[config.mk]
export PLATFORM = asap7
export DESIGN_NAME = la_clkdiv
export DESIGN_NICKNAME = d
export VERILOG_FILES = /design/src/rtl/la_clkdiv.sv
export SDC_FILE = /design/constraint.sdc
export NUM_CORES = 1
export LEC_CHECK = 0
export BUFFER_PORTS_ARGS = -buffer_cell BUFx2_ASAP7_75t_R
export CAP_MARGIN = 20
export CORE_MARGIN = 1.2
export CORE_UTILIZATION = 45
export CORNER = WC
export DETAILED_ROUTE_END_ITERATION = 8
export GPL_TIMING_DRIVEN = 0
export HOLD_SLACK_MARGIN = 2.0
export PLACE_DENSITY_LB_ADDON = 0.05
export SYNTH_ARGS = -nofsm -noshare
export SYNTH_HDL_FRONTEND = slang
export SYNTH_SLANG_ARGS = --single-unit
[constraint.sdc]
# times in ps, capacitances in fF
create_clock -name clk -period 500 [get_ports clk]
set_clock_uncertainty 10 [all_clocks]
set_input_delay 75 -clock clk [delete_from_list [all_inputs] [get_ports clk]]
set_output_delay 75 -clock clk [all_outputs]
set_load 1 [all_outputs]
[src/rtl/la_clkdiv.sv]
// Programmable glitch-free integer clock divider: clkout = clk / (divcfg + 2),
// with period-aligned run/stop, ratio latching and clk-domain edge strobes.
module la_clkdiv #(
  parameter int WIDTH = 8,
  parameter     PROP  = "DEFAULT"
) (
  input  logic             clk,
  input  logic             reset,
  input  logic             en,
  input  logic [WIDTH-1:0] divcfg,
  output logic             clkout,
  output logic             rise,
  output logic             fall,
  output logic             active
);

  typedef enum logic [1:0] {
    IDLE = 2'd0,
    HIGH = 2'd1,
    LOW  = 2'd2
  } state_t;

  // hi_len - 1 = ((N + 1) >> 1) - 1 = (divcfg + 1) >> 1; never exceeds WIDTH bits
  function automatic logic [WIDTH-1:0] hi_m1(input logic [WIDTH-1:0] cfg);
    return WIDTH'(({1'b0, cfg} + (WIDTH+1)'(1)) >> 1'b1);
  endfunction

  // lo_len - 1 = (N >> 1) - 1 = (N - 2) >> 1, from the latched ratio
  function automatic logic [WIDTH-1:0] lo_m1(input logic [WIDTH:0] n);
    return WIDTH'((n - (WIDTH+1)'(2)) >> 1'b1);
  endfunction

  state_t           state_r, state_nxt_s;
  logic [WIDTH-1:0] cnt_r, cnt_nxt_s;
  logic [WIDTH:0]   ratio_r, ratio_nxt_s;
  logic [WIDTH:0]   cfg_ratio_s;
  logic             rise_nxt_s, fall_nxt_s;
  logic             clkout_r, rise_r, fall_r, active_r;

  assign cfg_ratio_s = {1'b0, divcfg} + (WIDTH+1)'(2);

  // Next-state, counter and strobe decode
  always_comb begin
    state_nxt_s = state_r;
    cnt_nxt_s   = cnt_r;
    ratio_nxt_s = ratio_r;
    rise_nxt_s  = 1'b0;
    fall_nxt_s  = 1'b0;
    case (state_r)
      IDLE: begin
        if (en) begin
          state_nxt_s = HIGH;
          ratio_nxt_s = cfg_ratio_s;
          cnt_nxt_s   = hi_m1(divcfg);
          rise_nxt_s  = 1'b1;
        end else begin
          state_nxt_s = IDLE;
        end
      end
      HIGH: begin
        if (cnt_r != {WIDTH{1'b0}}) begin
          cnt_nxt_s = cnt_r - WIDTH'(1);
        end else begin
          state_nxt_s = LOW;
          cnt_nxt_s   = lo_m1(ratio_r);
          fall_nxt_s  = 1'b1;
        end
      end
      LOW: begin
        if (cnt_r != {WIDTH{1'b0}}) begin
          cnt_nxt_s = cnt_r - WIDTH'(1);
        end else if (en) begin
          // back-to-back period: relatch the ratio with no gap cycle
          state_nxt_s = HIGH;
          ratio_nxt_s = cfg_ratio_s;
          cnt_nxt_s   = hi_m1(divcfg);
          rise_nxt_s  = 1'b1;
        end else begin
          state_nxt_s = IDLE;
          cnt_nxt_s   = {WIDTH{1'b0}};
        end
      end
      default: begin
        state_nxt_s = IDLE;
        cnt_nxt_s   = {WIDTH{1'b0}};
      end
    endcase
  end

  // State, shadow ratio and flop-driven outputs
  always_ff @(posedge clk) begin
    if (reset) begin
      state_r  <= IDLE;
      cnt_r    <= {WIDTH{1'b0}};
      ratio_r  <= (WIDTH+1)'(2);
      clkout_r <= 1'b0;
      rise_r   <= 1'b0;
      fall_r   <= 1'b0;
      active_r <= 1'b0;
    end else begin
      state_r  <= state_nxt_s;
      cnt_r    <= cnt_nxt_s;
      ratio_r  <= ratio_nxt_s;
      clkout_r <= (state_nxt_s == HIGH);
      rise_r   <= rise_nxt_s;
      fall_r   <= fall_nxt_s;
      active_r <= (state_nxt_s != IDLE);
    end
  end

  assign clkout = clkout_r;
  assign rise   = rise_r;
  assign fall   = fall_r;
  assign active = active_r;

endmodule

# Word level (Yosys, flattened, before mapping)

Cells that the tools add are included.

Bits in registers: 23
Output and inout bits: 4
Logic and storage cells: 39
Bits of input ports: 11

Eq/ne operators: 5
Reduce and logical (&&, ||, !) cells: 6
Bitwise logic cells: 1
Add/sub/neg operators: 4
Multiplexer cells: 16

Operator list:

| kind                | number |
|---|---|
| $mux 8              | 4 |
| $pmux 8 s3          | 1 |
| $mux 9              | 2 |
| $pmux 9 s2          | 1 |
| $add 8x1->9 const B | 1 |
| $add 8x2->9 const B | 1 |
| $sub 9x2->9 const B | 1 |
| $reduce_bool 8->1   | 1 |
| $sub 8x1->8 const B | 1 |
| $pmux 2 s3          | 1 |
| $eq 2x1->1 const B  | 2 |
| $mux 1              | 4 |
| $mux 2              | 2 |
| $ne 2x2->1 const B  | 2 |
| $reduce_bool 2->1   | 2 |
| $eq 2x2->1 const B  | 1 |
| $logic_not 2->1     | 1 |
| $pmux 1 s2          | 1 |
| $reduce_and 2->1    | 1 |
| $reduce_or 2->1     | 1 |
| $not 1->1           | 1 |

# Longest topological paths before layout

Gate-level depths: netlist (run 1).

Depth in word-level cells: 4
Depth in mapped cells: 8

# Worst setup path after synthesis (run 1)

Ideal clock, no wire load.

Path type: flip-flop to flip-flop
Start point: reg cnt_r[3]
End point: reg cnt_r[1]
Slack: 89.0 ps
Period minus slack after synthesis: 411.0 ps
Stages on the path, launching flop included: 7
Setup time: 7.9 ps
Arrival: 393.1 ps
Data required time: 482.1 ps
Path through: DFFHQNx1 > AND5x2 > AND2x4 > AO21x2 > AO222x2 > OA211x2 > BUFx6f

Cells in the longest elaborated chain, start to end: 3
Elaborated cells between the ends (all ways): 4
Classes of those cells: mux (3); reduce/logical (1)

RTL lines:

| item                      | line   | RTL |
|---|---|---|
| from (decl)               | 34     | `logic [WIDTH-1:0] cnt_r, cnt_nxt_s;` |
| from (signal assigned)    | 94     | `cnt_r <= {WIDTH{1'b0}};` |
| from (signal assigned)    | 102    | `cnt_r <= cnt_nxt_s;` |
| $reduce_bool 8->1 *       | 61, 70 |  |
| $mux 8 (on tied branches) | 70, 61 |  |
| $pmux 8 s3 *              | 49     | `case (state_r)` |

Mark *: on every way between the ends. The rest lies on a longest branch, timed or not.
A chain may end at the register's enable or synchronous reset.

# Final worst setup path (run 1)

Start point: reg cnt_r[1]
End point: reg cnt_r[4]

Cells in the longest elaborated chain, start to end: 3
Elaborated cells between the ends (all ways): 5
Classes of those cells: add/sub (1); mux (3); reduce/logical (1)

RTL lines:

| item                                                    | line |
|---|---|
| $sub 8x1->8 / $reduce_bool 8->1 (equally long branches) | -- |
| $mux 8 (on tied branches)                               | 70, 61 |
| $pmux 8 s3 *                                            | 49 |

Marked as above.

==> summary.txt, run 1 <==
Clocking
  • CTS tree: built
  • Worst skew pair latency: 74 ps
  • Post-cts sizing count: 0
  • Worst-path clk slew: 65 ps
  • Setup bufs post-CTS: 0
  • CTS sink cnt: 21
  • Hold_buf cts: 1
  • Clock Tree Root: BUFx2
  • Bufs on Longest Clock Path: 2
  • Num CTS Buffers: 3
  • H-tree levels: 1

Floorplan
  • Die area: 93.6 sq um
  • DIE WIDTH: 9.67 um
  • I/O Pins: 15
  • Core Area: 50.4 sq um
  • Starting Density: 47.2%
  • Die Ht: 9.67 um
  • Rows: 26

Timing
  • FMAX: 2290 MHz
  • Slew Limit Fails: 0
  • Endpoints failing hold: 0
  • RSZ-0062 raised after global routing: no
  • Setup tns final: 0 ps
  • Final setup fails: 0
  • Normalized max-slew margin: 71.3%
  • Worst hold slack: 24.6 ps
  • Minimum clock period: 437 ps
  • Measured slew at the worst slew-check pin: 92.0 ps
  • Fin crit share: 87.3%

Critical path
  • Worst reg2reg path startpoint: cnt_r[1]
  • Reg2reg setup slack: 63 ps
  • Worst reg-to-reg path cell count: 5
  • Element type at the critical path end: register
  • CP Data Required Time: 550 ps
  • Worst-path maximum fanout: 6
  • CP arrival: 486 ps
  • Startpoint types: register
  • Crit Path Class: register to register
  • Worst r2r dst: cnt_r[4]

Place
  • GP Congestion: 0.524
  • Dpl cells: 239
  • Post-DP HPWL: 307 um
  • Number of port buffers: 9

Min path
  • Worst min-delay path startpoint: reset
  • WHS Endpoint: clkout
  • Worst hold path depth: 3
  • Hold Path Class: input port to register

Synth
  • Synth Instances: 178
  • Register area share after synthesis: 25.7%
  • Yosys cell types: 32
  • Netlist Area Pre-Place: 23.8 sq um
  • Avg Synthesized Cell Area: 0.134 sq um
  • YS warnings: 1
  • Post-synth net total: 189
  • Register bit total from synthesis: 21

Route
  • Post-DRT Antenna Nets: 0
  • M4 Wirelength: 28 um
  • Drt wl/cell: 1.61 um
  • Iter 0 DRT Violations: 23
  • DR vias: 1536
  • M3 wire len: 184 um
  • DR pass1 iterations: 3
  • Routed WL: 393 um
  • DRC errors left: 0
  • Vias/cell: 6.30
  • M2 wire length: 169 um

Global routing
  • GRT Total Usage: 5.36%
  • First-pass GRT wire length: 632 um
  • Vias in the first global route: 1411
  • Overflow after GRT: 0
  • Largest net degree at the start of global routing: 13

Flow run
  • Max_cap viols: 0

Cells and area
  • Filler instances: 273
  • Register area: 6.12 sq um
  • Finished Layout Cells: 244
  • Layout area overhead: 11.2%
  • Multi-input logic area: 14.4 sq um
  • Antenna diode count: 0
  • Nets: 204
  • Share of cells above drive strength 1: 52.1%
  • Fin util: 52.5%

Power and ir drop
  • Power Density: 5130 nW/um^2
  • Peak supply drop: 1.21 mV
  • Static Leak: 318 nW

Outcome
  • Status: finished, final reports clean
[layout by cell type (no fill, tap or decap)]
master and n:
AOI211x1 1, AO222x2 3, DFFHQNx1 21, AO221x2 1
OA31x2 2, NAND2x2 1, BUFx3 4, XOR2x2 9
INVx1 12, AOI221x1 1, OA211x2 13, AND2x4 1
BUFx6f 11, OA21x2 6, OAI21x1 1, AO21x1 6
AOI21x1 8, NAND2x1 20, OR2x2 3, AO21x2 1
AO32x1 2, AND4x1 2, AND5x2 1, XOR2x1 1
BUFx12f 1, BUFx10 1, NOR2x1 2, AND5x1 3
BUFx2 17, AND3x1 12, XNOR2x2 12, AND2x2 11
BUFx4f 2
[per-layer routing]
layer	track usage (%)	up-vias	part of all wire (%)
M7	0	-	0
M5	1.77	0	2.3
M3	10.1	55	47
M4	1.39	9	7.1
M6	0	0	0
M1	-	631	-
M2	12.7	841	43
[Yosys cell counts (all sizes together)]
master / instances / area [sq um]
OA31: 2 / 0.437
OR2: 3 / 0.262
DFFHQN: 21 / 6.12
AO222: 3 / 0.525
INV: 12 / 0.525
OA211: 13 / 1.52
XNOR2: 12 / 1.92
OAI21: 1 / 0.117
AOI221: 1 / 0.204
AO221: 1 / 0.160
XOR2: 10 / 1.62
AO32: 2 / 0.233
NOR2: 2 / 0.175
AND2: 12 / 1.11
OA21: 6 / 0.612
AND5: 4 / 0.642
NAND2: 21 / 1.90
AND3: 12 / 1.05
AND4: 2 / 0.204
AOI211: 1 / 0.175
BUF: 22 / 2.74
AO21: 7 / 0.627
AOI21: 8 / 0.933
[critical path, cell delays in order (launching register included)]
cell and delay (ps):
DFFHQNx1 118, AND5x2 87, AND5x1 90, AO222x2 56
OA211x2 40, BUFx6f 23
[worst max path at each step]
stage | end | slack, ps | startpoint
floorplan | cnt_r[1] | 89 | cnt_r[3]
global placement | cnt_r[1] | 64 | cnt_r[1]
detailed placement | cnt_r[1] | 63 | cnt_r[3]
CTS | cnt_r[4] | 60 | cnt_r[3]
global route | cnt_r[6] | 47 | cnt_r[3]
finish | cnt_r[4] | 63 | cnt_r[1]
[registers in the layout, indices dropped and copies added, names as in the netlist]
signal	flops
rise	1
fall	1
cnt_r	8
ratio_r	8
active	1
clkout	1
state_r	1
[layout make-up]
class | instances | area share (%)
Buffer | 22 | 10.4
Clock buffer | 4 | 1.60
Inverter | 12 | 1.98
Multi-Input combinational cell | 123 | 54.5
Sequential cell | 21 | 23.1
Tap cell | 52 | 5.73
Timing Repair Buffer | 10 | 2.75
[report_power, final]
part	switching [mW]	total [mW]	internal (mW)
logic	0.0237	0.0594	0.0354
registers	0.00617	0.0523	0.0461
clock network	0.0128	0.0242	0.0114
[cell families after synthesis]
logic type             synth area share (%)
buffers and inverters                  13.7
AND/OR/NAND/NOR                        22.4
flip-flops                             25.7
AO/OA/AOI/OAI                          23.3
XOR/XNOR                               14.9
[per-stage QoR]
step / cell area, sq um / worst slack, ps / total power [mW]
CTS: 26.5 / 60.1 / 0.136
global route: 26.5 / 47.3 / 0.140
global placement: 26.0 / 63.9 / 0.113
detailed placement: 26.0 / 63.1 / 0.113
finish: 26.5 / 63.4 / 0.136
floorplan: 23.8 / 89.0 / 0.107
(Power assumes the default switching activity.)
==> run 2: changes to the inputs <==
--- a/config.mk
+++ b/config.mk
@@ -8,7 +8,7 @@
 export BUFFER_PORTS_ARGS = -buffer_cell BUFx2_ASAP7_75t_R
 export CAP_MARGIN = 20
 export CORE_MARGIN = 1.2
-export CORE_UTILIZATION = 45
+export CORE_UTILIZATION = 55
 export CORNER = WC
 export DETAILED_ROUTE_END_ITERATION = 8
 export GPL_TIMING_DRIVEN = 0
==> run 2 against run 1 <==
Critical path depth did not move. Clock-buffer cell count did not move. Critical path type unchanged. Die area fell by 14%. Core utilization rose by 12 points. Setup slack got worse by 2.4 ps.
==> summary.txt, run 2 (synthesis results as in run 1) <==
Outcome
  • Status: finished, final reports clean (unchanged)

Floorplan
  • DIE WIDTH: 8.98 um (was 9.67 um)
  • Die area: 80.6 sq um (was 93.6 sq um)
  • Rows: 23 (was 26)
  • I/O Pins: 15 (unchanged)
  • Starting Density: 58.7% (was 47.2%)
  • Die Ht: 8.98 um (was 9.67 um)
  • Core Area: 40.6 sq um (was 50.4 sq um)

Route
  • DRC errors left: 0 (unchanged)
  • Vias/cell: 6.48 (was 6.30)
  • DR vias: 1535 (was 1536)
  • Max Used Layer: M5 (unchanged)
  • Routed WL: 387 um (was 393 um)
  • Drt wl/cell: 1.63 um (was 1.61 um)
  • M3 wire len: 191 um (was 184 um)
  • Post-DRT Antenna Nets: 0 (unchanged)
  • DR pass1 iterations: 2 (was 3)
  • M2 wire length: 162 um (was 169 um)
  • Iter 0 DRT Violations: 20 (was 23)
  • M4 Wirelength: 27 um (was 28 um)

Critical path
  • CP arrival: 490 ps (was 486 ps)
  • Crit Path Class: register to register (unchanged)
  • CP Cell Sequence: AND5x2 > AND5x1 > AO222x2 > OA211x2 > BUFx6f (unchanged)
  • Worst reg-to-reg path cell count: 5 (unchanged)
  • Element type at the critical path end: register (unchanged)
  • CP Data Required Time: 551 ps (was 550 ps)
  • Crit path max-delay cell type: DFFHQNx1 (unchanged)
  • Slowest stage delay, CP: 120 ps (was 118 ps)
  • Worst-path maximum fanout: 6 (unchanged)
  • Startpoint types: register (unchanged)

Timing
  • Measured slew at the worst slew-check pin: 93.1 ps (was 92.0 ps)
  • Setup tns final: 0 ps (unchanged)
  • Minimum clock period: 439 ps (was 437 ps)
  • Final setup fails: 0 (unchanged)
  • Fin crit share: 87.8% (was 87.3%)
  • Endpoints failing hold: 0 (unchanged)
  • Normalized max-slew margin: 70.9% (was 71.3%)
  • Slew Limit Fails: 0 (unchanged)
  • RSZ-0062 raised after global routing: no (unchanged)
  • FMAX: 2280 MHz (was 2290 MHz)

Place
  • Post-DP HPWL: 308 um (was 307 um)
  • Dpl cells: 233 (was 239)
  • Dpl cell area: 25.8 sq um (was 26.0 sq um)
  • Number of port buffers: 9 (unchanged)
  • GP Congestion: 0.498 (was 0.524)

Power and ir drop
  • Final Power: 0.130 mW (was 0.136 mW)
  • Peak supply drop: 1.67 mV (was 1.21 mV)
  • Static Leak: 314 nW (was 318 nW)
  • Power Density: 4990 nW/um^2 (was 5130 nW/um^2)

Cells and area
  • Largest registers: cnt_r x8, ratio_r x8 (unchanged)
  • Antenna diode count: 0 (unchanged)
  • Nets: 203 (was 204)
  • Most frequent cells in the layout: 21 x DFFHQNx1, 20 x NAND2x1, 17 x BUFx2, 13 x OA211x2 (unchanged)
  • Layout area overhead: 9.61% (was 11.2%)
  • Finished Layout Cells: 237 (was 244)
  • Post-route cell area: 26.1 sq um (was 26.5 sq um)
  • Filler instances: 232 (was 273)
  • Share of cells above drive strength 1: 51.8% (was 52.1%)
  • Commonest non-fill, non-tap cell in the layout: DFFHQNx1 (unchanged)

Global routing
  • First-pass GRT wire length: 675 um (was 632 um)
  • GRT Total Usage: 6.50% (was 5.36%)
  • Largest net degree at the start of global routing: 12 (was 13)
  • Overflow after GRT: 0 (unchanged)
  • Vias in the first global route: 1491 (was 1411)

Clocking
  • Clock Tree Root: BUFx2 (unchanged)
  • Setup bufs post-CTS: 0 (unchanged)
  • Bufs on Longest Clock Path: 2 (unchanged)
  • Worst-path clk slew: 59 ps (was 65 ps)
  • Post-cts sizing count: 0 (unchanged)
  • H-tree levels: 1 (unchanged)
  • Hold_buf cts: 0 (was 1)
  • Worst skew pair latency: 72 ps (was 74 ps)
  • Num CTS Buffers: 3 (unchanged)
  • CTS sink cnt: 21 (unchanged)
  • CTS tree: built (unchanged)

Flow run
  • Max_cap viols: 0 (unchanged)

Min path
  • Hold Path Class: input port to register (unchanged)
  • Worst hold path depth: 2 (was 3)
-- run 2: cell types whose count changed in the layout (fill, tap and decap cells not counted) --
cell / previous run / this run
BUFx10: 1 / 0
-- run 2: critical path, delay by kind of cell, from the launching register on --
kind,cells,cell delay [ps]
AO/OA/AOI/OAI,2,96
AND/OR/NAND/NOR,2,178
flip-flops,1,120
buffers and inverters,1,24
-- run 2: metrics by stage --
step	setup WS, ps	util (%)	hold WS [ps]
finish	61.0	64.3	4.90
global route	47.9	64.3	3.90
CTS	61.3	64.3	5.11
detailed placement	63.0	63.6	91.3
global placement	64.9	63.6	90.8
floorplan	89.0	-	86.7
-- run 2: worst paths after layout --
| kind | from | to | slack, ps |
|---|---|---|---|
| min | reset | clkout | 5 |
| max reg2reg | cnt_r[1] | cnt_r[1] | 61 |
| max | cnt_r[1] | cnt_r[1] | 61 |
| min reg2reg | cnt_r[2] | cnt_r[2] | 98 |
-- run 2: per-layer routing --
| layer | global-route usage (%) | vias up |
|---|---|---|
| M7 | 0 | - |
| M6 | 0 | 0 |
| M5 | 1.41 | 0 |
| M4 | 2.03 | 7 |
| M3 | 13.1 | 56 |
| M2 | 14.8 | 843 |
| M1 | - | 629 |
-- run 2: report_power, final --
part / switching (mW) / internal (mW)
sequential: 0.00615 / 0.0461
clock: 0.0122 / 0.00636
combinational: 0.0238 / 0.0353
-- run 2: area by class of cell --
type | count | area (sq um) | share of cell area [%]
well taps | 46 | 1.34 | 5.14
repair buffers | 9 | 0.656 | 2.51
clock buffers | 4 | 0.292 | 1.12
flip-flops and latches | 21 | 6.12 | 23.5
plain buffers | 22 | 2.74 | 10.5
multi-input cells | 123 | 14.4 | 55.3
inverters | 12 | 0.525 | 2.01
==> run 3: changes to the inputs <==
==> constraint.sdc (replaced) <==
# times in ps, capacitances in fF
create_clock -name clk -period 420 [get_ports clk]
set_clock_uncertainty 10 [all_clocks]
set_input_delay 63 -clock clk [delete_from_list [all_inputs] [get_ports clk]]
set_output_delay 63 -clock clk [all_outputs]
set_load 1 [all_outputs]
==> run 3 against run 2 <==
Combinational power up 38%. Via count up 4.8%. Global-route usage up 0.20 points. Clock-buffer cell count unchanged. Cell count up 8.4%. Register-to-register slack worse by 51 ps. Highest routed layer unchanged.
==> summary.txt, run 3 (synthesis results as in run 1) <==
Clocking
  • CTS sink cnt: 21 (unchanged)
  • Worst skew pair latency: 73 ps (was 72 ps)
  • Bufs on Longest Clock Path: 2 (unchanged)
  • H-tree levels: 1 (unchanged)
  • Num CTS Buffers: 3 (unchanged)
  • Clock Tree Root: BUFx2 (unchanged)
  • CTS tree: built (unchanged)
  • Worst-path clk slew: 61 ps (was 59 ps)

Place
  • GP Congestion: 0.498 (unchanged)
  • Number of port buffers: 9 (unchanged)
  • Dpl cell area: 25.8 sq um (unchanged)
  • Post-DP HPWL: 308 um (unchanged)

Cells and area
  • Most frequent cells in the layout: 35 x BUFx2, 21 x DFFHQNx1, 20 x NAND2x1, 13 x OA211x2 (was 21 x DFFHQNx1, 20 x NAND2x1, 17 x BUFx2, 13 x OA211x2)
  • Largest registers: cnt_r x8, ratio_r x8 (unchanged)
  • Multi-input logic area: 14.6 sq um (was 14.4 sq um)
  • Nets: 223 (was 203)
  • Fin util: 68.5% (was 64.3%)
  • Layout area overhead: 16.7% (was 9.61%)
  • Filler instances: 230 (was 232)
  • Commonest non-fill, non-tap cell in the layout: BUFx2 (was DFFHQNx1)
  • Antenna diode count: 0 (unchanged)
  • Share of cells above drive strength 1: 56.9% (was 51.8%)
  • Register area: 6.12 sq um (unchanged)
  • Post-route cell area: 27.8 sq um (was 26.1 sq um)

Power and ir drop
  • Peak supply drop: 2.05 mV (was 1.67 mV)
  • Final Power: 0.164 mW (was 0.130 mW)
  • Static Leak: 340 nW (was 314 nW)
  • Power Density: 5900 nW/um^2 (was 4990 nW/um^2)

Route
  • Routed WL: 420 um (was 387 um)
  • Post-DRT Antenna Nets: 0 (unchanged)
  • DRC errors left: 0 (unchanged)
  • Drt wl/cell: 1.63 um (about the same)
  • Vias/cell: 6.26 (was 6.48)
  • DR pass1 iterations: 3 (was 2)
  • Iter 0 DRT Violations: 33 (was 20)
  • DR vias: 1609 (was 1535)

Timing
  • Setup tns final: 0 ps (unchanged)
  • Fin crit share: 97.6% (was 87.8%)
  • Minimum clock period: 410 ps (was 439 ps)
  • Worst hold slack: 16.6 ps (was 4.90 ps)
  • RSZ-0062 raised after global routing: no (unchanged)
  • Slew Limit Fails: 0 (unchanged)
  • FMAX: 2440 MHz (was 2280 MHz)
  • Normalized max-slew margin: 73.1% (was 70.9%)
  • Measured slew at the worst slew-check pin: 86.1 ps (was 93.1 ps)
  • Endpoints failing hold: 0 (unchanged)
  • Final setup fails: 0 (unchanged)

Global routing
  • Vias in the first global route: 1539 (was 1491)
  • First-pass GRT wire length: 693 um (was 675 um)
  • Largest net degree at the start of global routing: 12 (unchanged)
  • Overflow after GRT: 0 (unchanged)
  • GRT Total Usage: 6.70% (was 6.50%)

Critical path
  • Startpoint types: register (unchanged)
  • Element type at the critical path end: register (unchanged)
  • CP Cell Sequence: BUFx6f > AND5x2 > AND2x4 > AO21x2 > AO221x2 > OA211x2 > BUFx3 (was AND5x2 > AND5x1 > AO222x2 > OA211x2 > BUFx6f)
  • CP arrival: 462 ps (was 490 ps)
  • Delay-heaviest family, CP: compound AO/OA/AOI/OAI gates (was simple AND/OR/NAND/NOR gates)
  • Crit path max-delay cell type: DFFHQNx1 (unchanged)
  • Slowest stage delay, CP: 91 ps (was 120 ps)
  • Crit Path Class: register to register (unchanged)
  • Worst-path maximum fanout: 7 (was 6)
  • CP Data Required Time: 471 ps (was 551 ps)
  • CP bufs+invs: 2 (was 1)

Outcome
  • Status: finished, final reports clean (unchanged)

Floorplan
  • DIE WIDTH: 8.98 um (unchanged)
  • Die area: 80.6 sq um (unchanged)
  • Starting Density: 58.7% (unchanged)
  • Rows: 23 (unchanged)
  • Core Area: 40.6 sq um (unchanged)
  • I/O Pins: 15 (unchanged)
  • Die Ht: 8.98 um (unchanged)

Flow run
  • Max_cap viols: 0 (unchanged)

Min path
  • Hold Path Class: input port to register (unchanged)
==> run 3: cell types whose count changed in the layout (fill, tap and decap cells not counted) <==
cell,delta
BUFx4f,-1
BUFx2,+18
AND5x2,+1
BUFx3,+2
BUFx6f,+1
AND5x1,-1
==> run 3: through the flow <==
stage,std cells,setup slack (ps)
after floorplan,178,9.02
after global placement,233,-15.1
after detailed placement,233,-17.0
after CTS,246,-0.928
after global routing,257,2.22
final,257,9.98
==> run 3: area by class of cell <==
cell class	instances	share of cell area, %
Multi-Input combinational cell	123	52.5
Sequential cell	21	22.0
Buffer	22	9.97
Timing Repair Buffer	29	7.71
Tap cell	46	4.83
Inverter	12	1.89
Clock buffer	4	1.05
==> run 3: worst paths after layout <==
| kind | startpoint | endpoint | slack, ps | cells past startpoint |
|---|---|---|---|---|
| min reg2reg | cnt_r[2] | cnt_r[2] | 110 | 2 |
| min | reset | clkout | 17 | 3 |
| max | cnt_r[0] | cnt_r[6] | 10 | 7 |
| max reg2reg | cnt_r[0] | cnt_r[6] | 10 | 7 |
==> run 3: worst reg2reg max path: stages, from the launching register on <==
cell      delay (ps)
DFFHQNx1          91
BUFx6f            29
AND5x2            65
AND2x4            41
AO21x2            47
AO221x2           54
OA211x2           38
BUFx3             24
==> run 3: timing repair <==
item                                   CTS  global route
endpoints found under the hold margin    3             0
setup buffers                            8            11
gates resized for setup                  0             2
pin swaps                                0             3
setup endpoints to repair               12            12
hold buffers                             1             0
==> run 3: per-layer routing <==
layer | up-vias | global-route usage [%] | part of all wire (%) | routed length (um)
M3 | 53 | 13.8 | 51 | 213
M6 | 0 | 0 | 0 | 0
M2 | 880 | 15.0 | 40 | 169
M4 | 7 | 2.03 | 7.1 | 30
M7 | - | 0 | 0 | 0
M5 | 0 | 1.41 | 1.4 | 6
M1 | 669 | - | - | -
==> run 3: power breakdown <==
| group | leakage, nW | switching, mW | internal [mW] | total [mW] |
|---|---|---|---|---|
| Combinational | 277 | 0.0331 | 0.0482 | 0.0816 |
| Clock | 3.77 | 0.0148 | 0.00757 | 0.0224 |
| Sequential | 59.1 | 0.00511 | 0.0548 | 0.0600 |
| Total | 340 | 0.0530 | 0.111 | 0.164 |
